## src/rtl/ms_timer_pkg.sv

```systemverilog
// Shared definitions for the millisecond stopwatch: FSM encodings, BCD limit, default divider.
package ms_timer_pkg;

    typedef enum logic [1:0] {
        ST_IDLE   = 2'b00,
        ST_RUN    = 2'b01,
        ST_PAUSED = 2'b10
    } state_e;

    localparam logic [3:0] BCD_DIGIT_MAX = 4'd9;
    localparam int         DEFAULT_DIV   = 100000;

endpackage

```

## src/rtl/bcd_counter4.sv

```systemverilog
// Four-digit cascaded BCD counter (0000..9999); CARRY flags an increment that wraps 9999 to 0000.
module bcd_counter4
    import ms_timer_pkg::*;
(
    input  logic        CLK,
    input  logic        RST,
    input  logic        INC,
    input  logic        CLR,
    output logic [15:0] COUNT,
    output logic        CARRY
);

    logic [15:0] count_q;
    logic [15:0] count_d;
    logic        carry_chain;

    // NOTE: every variable gets a default at the top of always_comb so no path can infer a latch.
    always_comb begin
        count_d     = count_q;
        carry_chain = INC;
        for (int i = 0; i < 4; i++) begin
            if (carry_chain) begin
                if (count_q[4*i +: 4] == BCD_DIGIT_MAX) begin
                    count_d[4*i +: 4] = 4'd0;
                end else begin
                    count_d[4*i +: 4] = count_q[4*i +: 4] + 4'd1;
                    carry_chain       = 1'b0;
                end
            end
        end
        if (CLR) begin
            count_d = '0;
        end
        CARRY = carry_chain;
    end

    // NOTE: sequential state is written with non-blocking assignments only.
    always_ff @(posedge CLK or negedge RST) begin
        if (!RST) begin
            count_q <= '0;
        end else begin
            count_q <= count_d;
        end
    end

    assign COUNT = count_q;

endmodule

```

## src/rtl/ms_timer_ctrl.sv

```systemverilog
// Millisecond stopwatch: IDLE/RUN/PAUSED FSM, DIV-cycle prescaler and BCD elapsed-time count.
// Define MS_TIMER_LAP_EN to enable lap capture; otherwise LAP is ignored and lap outputs read 0.
module ms_timer_ctrl
    import ms_timer_pkg::*;
#(
    parameter int DIV = DEFAULT_DIV,
    parameter int PW  = 17
) (
    input  logic        CLK,
    input  logic        RST,
    input  logic        START,
    input  logic        STOP,
    input  logic        CLEAR,
    input  logic        LAP,
    output logic        TICK,
    output logic [15:0] MS_BCD,
    output logic        OVF,
    output logic [1:0]  STATE,
    output logic [15:0] LAP_BCD,
    output logic        LAP_VALID
);

    localparam logic [PW-1:0] PRE_MAX = PW'(DIV - 1);

    state_e        state_q;
    logic [PW-1:0] pre_q;
    logic          tick_q;
    logic          ovf_q;
    logic          wrap;
    logic          carry;
    logic [15:0]   ms_bcd;

    // The prescaler keys off the current state, so STOP sampled on a wrap edge still ticks.
    assign wrap = (state_q == ST_RUN) && (pre_q == PRE_MAX);

    always_ff @(posedge CLK or negedge RST) begin
        if (!RST) begin
            state_q <= ST_IDLE;
            pre_q   <= '0;
            tick_q  <= 1'b0;
            ovf_q   <= 1'b0;
        end else if (CLEAR) begin
            state_q <= ST_IDLE;
            pre_q   <= '0;
            tick_q  <= 1'b0;
            ovf_q   <= 1'b0;
        end else begin
            tick_q <= wrap;
            ovf_q  <= carry;
            case (state_q)
                ST_IDLE: begin
                    pre_q <= '0;
                    if (START) state_q <= ST_RUN;
                end
                ST_RUN: begin
                    pre_q <= wrap ? '0 : pre_q + PW'(1);
                    if (STOP) state_q <= ST_PAUSED;
                end
                ST_PAUSED: begin
                    if (START) state_q <= ST_RUN;
                end
                default: begin
                    state_q <= ST_IDLE;
                    pre_q   <= '0;
                end
            endcase
        end
    end

    bcd_counter4 u_bcd (
        .CLK   (CLK),
        .RST   (RST),
        .INC   (wrap && !CLEAR),
        .CLR   (CLEAR),
        .COUNT (ms_bcd),
        .CARRY (carry)
    );

    assign TICK   = tick_q;
    assign OVF    = ovf_q;
    assign MS_BCD = ms_bcd;
    assign STATE  = state_q;

`ifdef MS_TIMER_LAP_EN
    logic [15:0] lap_q;
    logic        lap_valid_q;

    // The capture takes the count before this edge's increment.
    always_ff @(posedge CLK or negedge RST) begin
        if (!RST) begin
            lap_q       <= '0;
            lap_valid_q <= 1'b0;
        end else if (CLEAR) begin
            lap_q       <= '0;
            lap_valid_q <= 1'b0;
        end else if (LAP && (state_q == ST_RUN || state_q == ST_PAUSED)) begin
            lap_q       <= ms_bcd;
            lap_valid_q <= 1'b1;
        end
    end

    assign LAP_BCD   = lap_q;
    assign LAP_VALID = lap_valid_q;
`else
    logic unused_lap;
    assign unused_lap = LAP;
    assign LAP_BCD    = '0;
    assign LAP_VALID  = 1'b0;
`endif

endmodule

```

## config.mk

```make
export PLATFORM = asap7
export DESIGN_NAME = ms_timer_ctrl
export DESIGN_NICKNAME = d
export VERILOG_FILES = /design/src/rtl/ms_timer_pkg.sv /design/src/rtl/bcd_counter4.sv /design/src/rtl/ms_timer_ctrl.sv
export SDC_FILE = /design/constraint.sdc
export NUM_CORES = 1
export LEC_CHECK = 0
export BUFFER_PORTS_ARGS = -buffer_cell BUFx2_ASAP7_75t_R
export CAP_MARGIN = 20
export CORE_AREA = 1.5 1.5 9.6 9.8
export CORNER = TC
export DETAILED_ROUTE_END_ITERATION = 6
export DIE_AREA = 0 0 11.1 11.3
export PLACE_DENSITY = 0.83
export SYNTH_ARGS = -nofsm -noshare
export SYNTH_HDL_FRONTEND = slang
export SYNTH_SLANG_ARGS = --single-unit
export TNS_END_PERCENT = 1
```

## constraint.sdc

```tcl
# times in ps, capacitances in fF
create_clock -name CLK -period 310 [get_ports CLK]
set_input_delay 15.5 -clock CLK [delete_from_list [all_inputs] [get_ports CLK]]
set_output_delay 15.5 -clock CLK [all_outputs]
set_load 2 [all_outputs]
```

## asap7_excerpts/config.mk

```make
# From asap7/config.mk (excerpt)
# The design's config.mk overrides what is set with ?=.
export DONT_USE_CELLS          = *x1p*_ASAP7* *xp*_ASAP7*
export DONT_USE_CELLS          += SDF* ICG*
export IO_PLACER_H             ?= M4
export IO_PLACER_V             ?= M5
export MIN_ROUTING_LAYER       ?= M2
export MIN_CLK_ROUTING_LAYER   ?= M4
export MAX_ROUTING_LAYER       ?= M7
```

## asap7_excerpts/tech.lef

```lef
# From asap7/lef/asap7_tech_1x_201209.lef (excerpt)
LAYER M1
  TYPE ROUTING ;
  DIRECTION VERTICAL ;
  PITCH 0.036 ;
  WIDTH 0.018 ;
END M1
LAYER M2
  TYPE ROUTING ;
  DIRECTION HORIZONTAL ;
  WIDTH 0.018 ;
  PITCH 0.045 0.036 ;
END M2
LAYER M3
  TYPE ROUTING ;
  DIRECTION VERTICAL ;
  PITCH 0.036 ;
  WIDTH 0.018 ;
END M3
LAYER M4
  TYPE ROUTING ;
  DIRECTION HORIZONTAL ;
  PITCH 0.048 ;
  WIDTH 0.024 ;
END M4
LAYER M5
  TYPE ROUTING ;
  DIRECTION VERTICAL ;
  PITCH 0.048 ;
  WIDTH 0.024 ;
END M5
LAYER M6
  TYPE ROUTING ;
  DIRECTION HORIZONTAL ;
  PITCH 0.064 ;
  WIDTH 0.032 ;
END M6
LAYER M7
  TYPE ROUTING ;
  DIRECTION VERTICAL ;
  PITCH 0.064 ;
  WIDTH 0.032 ;
  TYPE ROUTING ;
  DIRECTION VERTICAL ;
END M7
# From asap7/lef/asap7sc7p5t_28_R_1x_220121a.lef (excerpt)
SITE asap7sc7p5t
  CLASS CORE ;
  SIZE 0.054 BY 0.270 ;
END asap7sc7p5t
```

## asap7_excerpts/setRC.tcl

```tcl
# From asap7/setRC.tcl (excerpt)
# kohm/um and fF/um, for estimates until the routed wires are extracted.
set_layer_rc -layer M2 -resistance 4.62311E-02 -capacitance 1.84542E-01
set_layer_rc -layer M3 -resistance 3.63251E-02 -capacitance 1.53955E-01
set_layer_rc -layer M4 -resistance 2.03083E-02 -capacitance 1.89434E-01
set_layer_rc -layer M5 -resistance 1.93005E-02 -capacitance 1.71593E-01
set_layer_rc -layer M6 -resistance 1.18619E-02 -capacitance 1.76146E-01
set_layer_rc -layer M7 -resistance 1.25311E-02 -capacitance 1.47030E-01
set_wire_rc -signal -resistance 3.23151E-02 -capacitance 1.73323E-01
set_wire_rc -clock -resistance 5.13971E-02 -capacitance 1.44549E-01
```

## asap7_excerpts/cells.lib

```liberty
/* Parts of the Liberty data used for synthesis and timing (excerpt, values as in the source). It
   holds, for a selection of cell families, the type with the most instances after synthesis. It
   also covers part of the worst setup path after layout. Delay tables are given for some arcs of
   that path, cut to the rows and columns near its slews and loads. Where several tables fit an
   arc's edges, the slowest sets its delay; tables that set no delay on this path are left out.
   Further tables are examples, with their first few index points only. All files have the units and
   conditions of the first. Everything else is left out. */
/* asap7/lib/NLDM/asap7sc7p5t_AO_RVT_TT_nldm_211120.lib.gz */
library (asap7sc7p5t_AO_RVT_TT_nldm_211120) {
  delay_model : table_lookup;
  capacitive_load_unit (1,ff);
  leakage_power_unit : "1pW";
  time_unit : "1ps";
  voltage_unit : "1V";
  input_threshold_pct_fall : 50;
  input_threshold_pct_rise : 50;
  nom_temperature : 25;
  nom_voltage : 0.7;
  output_threshold_pct_fall : 50;
  output_threshold_pct_rise : 50;
  slew_lower_threshold_pct_fall : 10;
  slew_lower_threshold_pct_rise : 10;
  slew_upper_threshold_pct_fall : 90;
  slew_upper_threshold_pct_rise : 90;
  operating_conditions (PVT_0P7V_25C) {
    process : 1;
    temperature : 25;
    voltage : 0.7;
  }
  lu_table_template (delay_template_7x7_x1) {
    variable_1 : input_net_transition;
    variable_2 : total_output_net_capacitance;
  }
  cell (AO31x2_ASAP7_75t_R) {
    area : 0.23328;
    pin (Y) {
      direction : output;
      function : "(A1 * A2 * A3) + (B)";
      timing () {
        related_pin : "B";
        timing_sense : positive_unate;
        timing_type : combinational;
        when : "(A1 * A2 * !A3)";
        cell_fall (delay_template_7x7_x1) {
          index_1 ("5, 10, 20, 40");
          index_2 ("1.44, 2.88, 5.76");
          values ( \
            "19.6971, 22.7866, 28.0769", \
            "21.2355, 24.3222, 29.609", \
            "24.5099, 27.5614, 32.8447", \
            "30.0059, 33.1622, 38.4905" \
          );
        }
      }
    }
    pin (A1) {
      direction : input;
      capacitance : 1.10756;
    }
    pin (A2) {
      direction : input;
      capacitance : 1.03094;
    }
    pin (A3) {
      direction : input;
      capacitance : 1.02065;
    }
    pin (B) {
      direction : input;
      capacitance : 0.911775;
    }
  }
}
/* asap7/lib/NLDM/asap7sc7p5t_INVBUF_RVT_TT_nldm_220122.lib.gz */
library (asap7sc7p5t_INVBUF_RVT_TT_nldm_211120) {
  cell (BUFx2_ASAP7_75t_R) {
    area : 0.0729;
    leakage_power () {
      value : 136.426;
    }
    pin (Y) {
      direction : output;
      function : "A";
    }
    pin (A) {
      direction : input;
      capacitance : 0.534279;
    }
  }
  cell (INVx1_ASAP7_75t_R) {
    area : 0.04374;
    leakage_power () {
      value : 51.1588;
    }
    pin (Y) {
      direction : output;
      function : "!A";
    }
    pin (A) {
      direction : input;
      capacitance : 0.619928;
    }
  }
}
/* asap7/lib/NLDM/asap7sc7p5t_SEQ_RVT_TT_nldm_220123.lib */
library (asap7sc7p5t_SEQ_RVT_TT_nldm_220123) {
  lu_table_template (delay_template_7x7) {
    variable_1 : input_net_transition;
    variable_2 : total_output_net_capacitance;
  }
  power_lut_template (passive_power_template_7x1) {
    variable_1 : input_transition_time;
  }
  cell (DFFASRHQNx1_ASAP7_75t_R) {
    area : 0.37908;
    leakage_power () {
      value : 288.555;
    }
    pin (QN) {
      direction : output;
      function : "IQN";
      timing () {
        related_pin : "CLK";
        timing_sense : non_unate;
        timing_type : rising_edge;
        cell_fall (delay_template_7x7) {
          index_1 ("20, 40");
          index_2 ("1.44, 2.88, 5.76, 11.52");
          values ( \
            "63.2169, 72.3062, 85.7377, 107.359", \
            "68.8819, 77.9739, 91.4094, 113.046" \
          );
        }
      }
    }
    pin (CLK) {
      direction : input;
      capacitance : 0.462899;
      internal_power () {
        when : "(!D * !RESETN * !SETN * !QN)";
        rise_power (passive_power_template_7x1) {
          index_1 ("5, 10, 20");
          values ( \
            "0.267014, 0.264108, 0.259228" \
          );
        }
      }
    }
    pin (D) {
      direction : input;
      capacitance : 0.561679;
    }
    pin (RESETN) {
      direction : input;
      capacitance : 0.73979;
    }
    pin (SETN) {
      direction : input;
      capacitance : 1.07945;
    }
    ff (IQN,IQNN) {
      clear : "!SETN";
      clocked_on : "CLK";
      next_state : "!D";
      preset : "!RESETN";
    }
  }
}
/* asap7/lib/NLDM/asap7sc7p5t_SIMPLE_RVT_TT_nldm_211120.lib.gz */
library (asap7sc7p5t_SIMPLE_RVT_TT_nldm_211120) {
  lu_table_template (delay_template_7x7_x1) {
    variable_1 : input_net_transition;
    variable_2 : total_output_net_capacitance;
  }
  cell (AND2x4_ASAP7_75t_R) {
    area : 0.1458;
    pin (Y) {
      direction : output;
      function : "(A * B)";
      timing () {
        related_pin : "B";
        timing_sense : positive_unate;
        timing_type : combinational;
        cell_rise (delay_template_7x7_x1) {
          index_1 ("5, 10, 20");
          index_2 ("2.88, 5.76");
          values ( \
            "18.6756, 22.2682", \
            "20.1789, 23.7591", \
            "23.3771, 26.9482" \
          );
        }
      }
    }
    pin (A) {
      direction : input;
      capacitance : 1.02282;
    }
    pin (B) {
      direction : input;
      capacitance : 0.986417;
    }
  }
  cell (AND3x1_ASAP7_75t_R) {
    area : 0.08748;
    leakage_power () {
      value : 100.76;
    }
    pin (Y) {
      direction : output;
      function : "(A * B * C)";
    }
    pin (A) {
      direction : input;
      capacitance : 0.589755;
    }
    pin (B) {
      direction : input;
      capacitance : 0.553015;
    }
    pin (C) {
      direction : input;
      capacitance : 0.55229;
    }
  }
  cell (OR3x2_ASAP7_75t_R) {
    area : 0.10206;
    pin (Y) {
      direction : output;
      function : "(A) + (B) + (C)";
      timing () {
        related_pin : "C";
        timing_sense : positive_unate;
        timing_type : combinational;
        cell_fall (delay_template_7x7_x1) {
          index_1 ("20, 40, 80");
          index_2 ("2.88, 5.76");
          values ( \
            "42.3487, 48.9779", \
            "46.2295, 52.843", \
            "52.4161, 59.243" \
          );
        }
      }
    }
    pin (A) {
      direction : input;
      capacitance : 0.59146;
    }
    pin (B) {
      direction : input;
      capacitance : 0.551112;
    }
    pin (C) {
      direction : input;
      capacitance : 0.58047;
    }
  }
  cell (OR4x1_ASAP7_75t_R) {
    area : 0.10206;
    leakage_power () {
      value : 88.8269;
    }
    pin (Y) {
      direction : output;
      function : "(A) + (B) + (C) + (D)";
      timing () {
        related_pin : "C";
        timing_sense : positive_unate;
        timing_type : combinational;
        cell_fall (delay_template_7x7_x1) {
          index_1 ("40, 80");
          index_2 ("0.72, 1.44");
          values ( \
            "42.902, 46.9748", \
            "48.9047, 53.1594" \
          );
        }
      }
    }
    pin (A) {
      direction : input;
      capacitance : 0.596175;
    }
    pin (B) {
      direction : input;
      capacitance : 0.551855;
    }
    pin (C) {
      direction : input;
      capacitance : 0.547777;
    }
    pin (D) {
      direction : input;
      capacitance : 0.567232;
    }
  }
  cell (XOR2x2_ASAP7_75t_R) {
    area : 0.16038;
    pin (Y) {
      direction : output;
      function : "(A * !B) + (!A * B)";
      timing () {
        related_pin : "A";
        timing_sense : negative_unate;
        timing_type : combinational;
        when : "B";
        cell_rise (delay_template_7x7_x1) {
          index_1 ("10, 20, 40");
          index_2 ("1.44, 2.88");
          values ( \
            "33.7981, 37.603", \
            "37.0541, 40.8184", \
            "42.2355, 46.0374" \
          );
        }
      }
    }
    pin (A) {
      direction : input;
      capacitance : 0.920837;
    }
    pin (B) {
      direction : input;
      capacitance : 0.972031;
    }
  }
}
```

; After elaboration in Yosys (flattened, before gate mapping)
; Cells that the tools add are included.
; Widths: inputs -> output; s select.
[word_totals]
word_cells = 59
input_bits = 6
out_inout_bits = 37
register_bits = 37
[op_classes]
n_reduce_logical = 10
add_sub_neg = 5
n_eq_ne = 10
n_mux = 26
[ops]
columns = cell, n
row1 = $mux 17, 2
row2 = $pmux 17 s2, 1
row3 = $mux 4, 8
row4 = $add 17x1->17 const B, 1
row5 = $eq 17x17->1 const B, 1
row6 = $add 4x1->4 const B, 4
row7 = $eq 4x4->1 const B, 4
row8 = $mux 16, 1
row9 = $mux 1, 10
row10 = $reduce_bool 2->1, 4
row11 = $mux 2, 3
row12 = $pmux 2 s2, 1
row13 = $ne 3x1->1 const B, 1
row14 = $ne 3x3->1 const B, 1
row15 = $eq 2x1->1 const B, 1
row16 = $eq 2x2->1 const B, 1
row17 = $logic_and 1x1->1, 2
row18 = $logic_not 2->1, 1
row19 = $ne 2x2->1 const B, 1
row20 = $reduce_and 2->1, 1
row21 = $reduce_or 2->1, 1
row22 = $logic_not 1->1, 1

; Logic depth before layout (Yosys ltp)
[logic_depth]
ltp_word = 8
depth_mapped = 8
mapped_depth_nobuf = 6

; Cells and area by module
; A second synthesis with hierarchy kept.
[unflattened]
cells_unflattened = 234
area_unflattened_um2 = 32.382
[by_module_without_submodules]
columns = module, area_each_um2, cells_per_inst, seq_area_each_um2, n_inst
row1 = ms_timer_ctrl, 16.898, 118, 7.961, 1
row2 = bcd_counter4, 15.484, 116, 6.065, 1

; Worst setup path after synthesis
; Ideal clock, no wire load.
[synth_timing]
path_type = flip-flop to flip-flop
startpoint = register pre_q[5]
endpoint = register pre_q[16]
n_path_buf = 0
setup_ps = 18.5
period_less_slack_ps = 326.2
path_stages_with_launch = 7
t_required_ps = 291.5
slack_ps = -16.2
arrival_ps = 307.6
path_cell_list = DFFASRHQNx1 OR4x1 OR5x1 OR3x2 OR4x1 XOR2x2 AND2x4
[synth_between]
elab_chain_cells = 5
word_cells_on_any_way = 6
classes_between = 1 x add/sub / 1 x eq/ne / 3 x mux / 1 x reduce/logical
[synth_lines]
columns = element, line_no
row1 = start: declaration, ms_timer_ctrl.sv:26  ; logic [PW-1:0] pre_q;
row2 = start signal: assignment, ms_timer_ctrl.sv:56  ; pre_q <= wrap ? '0 : pre_q + PW'(1);
row3 = branches (longest 2 deep; another with $add 17x1->17), n/a
row4 = $mux 17 *, ms_timer_ctrl.sv:56
row5 = $pmux 17 s2 *, ms_timer_ctrl.sv:50  ; case (state_q)
row6 = $mux 17 *, ms_timer_ctrl.sv:42  ; end else if (CLEAR) begin
; Mark *: on every way between the ends.
; A chain may end at the register's enable or synchronous reset.

; Final worst setup path
[layout_timing]
startpoint = register pre_q[2]
endpoint = register pre_q[16]
; The elaborated chain is that of the path after synthesis.

; Cells and area after synthesis, for the excerpt's cell types
[synth_cells_by_type]
columns = lib_cell, n, area_um2
row1 = DFFASRHQNx1, 37, 14.026
row2 = INVx1, 26, 1.137
row3 = BUFx2, 21, 1.531
row4 = AND3x1, 20, 1.750
row5 = OR4x1, 15, 1.531
row6 = XOR2x2, 4, 0.642
row7 = AO31x2, 3, 0.700
row8 = AND2x4, 2, 0.292
row9 = OR3x2, 2, 0.204
row10 = other types (22), 106, 10.629
row11 = total, 236, 32.440

; Slew, load and delay along the final worst setup path
; Extracted parasitics: loads include the wires, and delays are computed at the effective capacitance, not at the whole load.
[layout_path_start]
path_type = flip-flop to flip-flop
launch_clk_at_ps = 50.7
[layout_path_arcs]
columns = lib_cell, pins, edge_in_out, input_wire_delay_ps, in_slew_ps, fanout, load_cap_fF, arc_delay_ps
row1 = DFFASRHQNx1, CLK -> QN, rise -> fall, 0.0, 32.8, 4, 3.14, 77.0
row2 = OR4x1, C -> Y, fall -> fall, 0.4, 40.5, 1, 1.07, 44.9
row3 = AO31x2, B -> Y, fall -> fall, 0.1, 16.6, 7, 5.46, 30.4
row4 = OR3x2, C -> Y, fall -> fall, 1.2, 24.8, 5, 3.64, 44.8
row5 = OR4x1, A -> Y, fall -> fall, 0.5, 22.9, 1, 1.04, 37.5
row6 = XOR2x2, A -> Y, fall -> rise, 0.1, 16.6, 1, 1.02, 34.8
row7 = AND2x4, B -> Y, rise -> rise, 0.0, 10.7, 1, 0.77, 17.8
[layout_capture]
arrival_ps = 340.4
t_required_ps = 344.5
slack_ps = 4.2

==> results.py <==
metrics = {
    "clock_network": {
        "clkSlewWorstSetupHoldPaths_ps": 33,
        "clock_tree.root_cell": "BUFx2",
        "htree_levels": 2,
        "ctsLongestPathBuffers": 2,
        "clock_latency_ps": 52,
        "numCtsBuffers": 5,
        "cts_tree": "built",
        "cts.sinks": 37,
        "postCtsResizedCells": 0,
    },
    "sta": {
        "clock_skew_ps": 5.433,
        "worst_pin_slew_ps": 162.7,
        "maxSlewViolCount": 0,
        "fmax_mhz": 3270,
        "fin_crit_ps": 305.8,
        "totalNegativeSetupSlack_ps": 0,
        "max_slew_margin": 0.4915,
        "hold_violations": 0,
        "setup_viol": 0,
        "hold_ws_ps": 3.873,
        "period_share": 0.9865,
        "rsz0062_at_grt": "false",
    },
    "cells_and_area": {
        "stdcell_area_um2": 39.70,
        "nNetsFinal": 332,
        "fin_cells": 386,
        "fill_cells": 377,
        "final_cell_mix": "DFFASRHQNx1, TIEHIx1, BUFx2, INVx1, BUFx3",
        "drive_above_1_share": 0.3313,
        "area_growth_pct": 22.38,
        "n_antenna_cell": 0,
    },
    "route": {
        "wl_m3_um": 334,
        "drc": 0,
        "m2_length_um": 231,
        "via_count": 2390,
        "first_pass_iters": 2,
        "finalWirelength_um": 627,
        "drt_iter0_drc": 26,
        "wl_m4_um": 46,
        "postRouteAntennaNets": 0,
        "via_per_inst": 6.192,
        "post_drt_wl_per_cell_um": 1.624,
    },
    "setup_path": {
        "slowest_delay_ps": 77,
        "cp-start-kind": "flop",
        "r2r_slack_ps": 4,
        "path_class": "flop to flop",
        "path_common_cell": "OR4x1",
        "r2r_end": "pre_q[16]$_DFFE_PN0P_",
        "cp_cell_sequence": "OR4x1 -> AO31x2 -> OR3x2 -> OR4x1 -> XOR2x2 -> AND2x4",
        "path_buf_inv": 0,
        "critPathLaunch": "pre_q[2]$_DFFE_PN0P_",
        "slowest_stage": "DFFASRHQNx1",
        "critPathTopFamily": "simple AND/OR/NAND/NOR gates",
        "r2r-start": "pre_q[2]$_DFFE_PN0P_",
        "worst-path-max-fanout": 7,
        "critPathRequiredTime_ps": 345,
        "crit_arrival_ps": 340,
        "r2r_cells": 6,
        "crit_path_end_kind": "flop",
    },
    "global_route": {
        "busiest_layer": "M3",
        "use_m3": 0.1377,
        "grt_overflow": 0,
        "gr-usage-m4": 0.01959,
        "track_usage": 0.06170,
        "grt_pass1_vias": 2270,
        "m2_usage": 0.1254,
        "grt_max_degree": 38,
        "grt_first_pass_wirelength_mm": 1.004,
    },
    "die": {
        "io_pins": 43,
        "coreArea_um2": 65.17,
        "die_x_um": 11.10,
        "die_h_um": 11.30,
        "initial_utilization": 0.4978,
        "core.rowCount": 30,
        "design.die.area_um2": 125.4,
    },
    "yosys": {
        "netlist_top_cells_area": "DFFASRHQNx1, AND3x1, BUFx2",
        "ys_types": 31,
        "synth_top_area_frac": 0.4324,
        "yosys_warnings": 1,
        "ys_seq_area_frac": 0.4324,
        "postSynthAreaPerCell_um2": 0.1375,
        "yosys.area.top_type": "DFFASRHQNx1",
        "synth_cells": 236,
        "ys_ff_latch": 37,
        "syn_area_um2": 32.44,
    },
    "place": {
        "gp_congestion": 0.5128,
        "numPortBuffers": 24,
        "placed_cell_area_um2": 38.70,
        "dp.cells": 374,
        "post-dp-hpwl_um": 497.1,
    },
    "run_status": {
        "status": "finished clean",
    },
    "power": {
        "vdd_drop_max_uv": 1828,
        "pwr_density_cell_nw_per_um2": 4767,
        "swShare": 0.3573,
        "power.leakage_uw": 0.03092,
        "p_clk_frac": 0.389,
        "combPwrFrac": 0.168,
        "p_switching_uw": 67.62,
        "report.power.total_uw": 189.3,
        "p_int_uw": 121.6,
        "seqPwrFrac": 0.443,
    },
    "hold_path": {
        "worstHoldEndpoint": "STATE[0]$_DFFE_PN0P_",
        "hp-class": "input pin to flop",
        "hold_depth": 4,
        "hold_start": "STOP",
    },
    "job": {
        "maxCapViolations": 0,
    },
}
[layout make-up]
class | instances | area [um^2] | share of cell area
clock buffers | 7 | 0.6124 | 0.01542
inverters | 28 | 1.254 | 0.03158
multi-input cells | 148 | 15.54 | 0.3915
flip-flops and latches | 37 | 14.03 | 0.3533
well taps | 60 | 1.750 | 0.04407
tie cells | 54 | 2.362 | 0.05949
repair buffers | 52 | 4.155 | 0.1047
[stage by stage]
step / setup slack (ps) / util
CTS: 0.01046 / 0.6065
finish: 4.180 / 0.6092
floorplan: -6.661 / -
global route: 0.4076 / 0.6092
detailed placement: 6.061 / 0.5937
global placement: 8.978 / 0.5937
[registers in the layout, indices dropped and copies added, names as in the netlist]
signal       count
STATE            2
OVF              1
u_bcd.COUNT     16
pre_q           17
TICK             1
[power groups by stage]
stage	clock network, uW	registers (uW)	logic [uW]
2_1_floorplan	0	86.4	24.7
3_3_place_gp	0	86.6	30.6
3_5_place_dp	0	86.7	30.9
4_1_cts	74.7	83.8	31.5
5_1_grt	79.3	83.9	33.7
6_report	73.6	83.9	31.8
[repair_timing]
item,in CTS,in global routing
hold buffers,3,0
setup buffers,0,2
pin swaps,1,6
endpoints found under the setup margin,1,3
endpoints found under the hold margin,39,0
[kinds of logic (layout without fill, tap and decap cells)]
| family | after synthesis | in the layout | share of synthesized area |
|---|---|---|---|
| AOI/OAI and AO/OA | 33 | 33 | 0.1227 |
| xor gates and xnor gates | 10 | 10 | 0.04944 |
| buffers and inverters | 49 | 87 | 0.08584 |
| DFF | 37 | 37 | 0.4324 |
| other | 2 | 54 | 0.002697 |
| and+or+nand+nor | 105 | 105 | 0.3070 |
[synth_stat cells]
library cell and count:
INVx1 26, OR4x2 1, AO31x2 3, AO32x1 1
AND3x1 20, AOI21x1 4, OA211x2 4, OR3x1 5
NAND2x1 12, AND4x1 5, BUFx2 21, NOR2x2 1
OR2x2 7, OR3x2 2, AOI211x1 1, DFFASRHQNx1 37
TIEHIx1 1, AND5x1 5, XNOR2x2 6, NOR2x1 13
AND2x4 2, OAI21x1 9, AND3x2 1, INVx2 2
AND2x2 13, OR5x1 3, TIELOx1 1, XOR2x2 4
AO21x1 8, OA21x2 3, OR4x1 15
[worst reg2reg max path, stage delays in order, from the launching register on]
cell	delay, ps
DFFASRHQNx1	77
OR4x1	45
AO31x2	31
OR3x2	46
OR4x1	38
XOR2x2	35
AND2x4	18
[worst max-delay path by stage]
stage                                  endpoint  slack, ps  cells after the start
floorplan                 pre_q[16]$_DFFE_PN0P_         -7                      6
global placement          pre_q[16]$_DFFE_PN0P_          9                      6
detailed placement        pre_q[16]$_DFFE_PN0P_          6                      6
CTS                       pre_q[16]$_DFFE_PN0P_       0.01                      6
global route        u_bcd.COUNT[11]$_DFFE_PN0P_        0.4                      6
finish                    pre_q[16]$_DFFE_PN0P_          4                      6
[per-layer routing]
| metal | up-vias | share of wire |
|---|---|---|
| M1 | 918 | - |
| M2 | 1314 | 0.37 |
| M3 | 131 | 0.53 |
| M4 | 27 | 0.073 |
| M5 | 0 | 0.024 |
| M6 | 0 | 0 |
| M7 | - | 0 |
No activity file was read; power rests on OpenSTA's default activity.
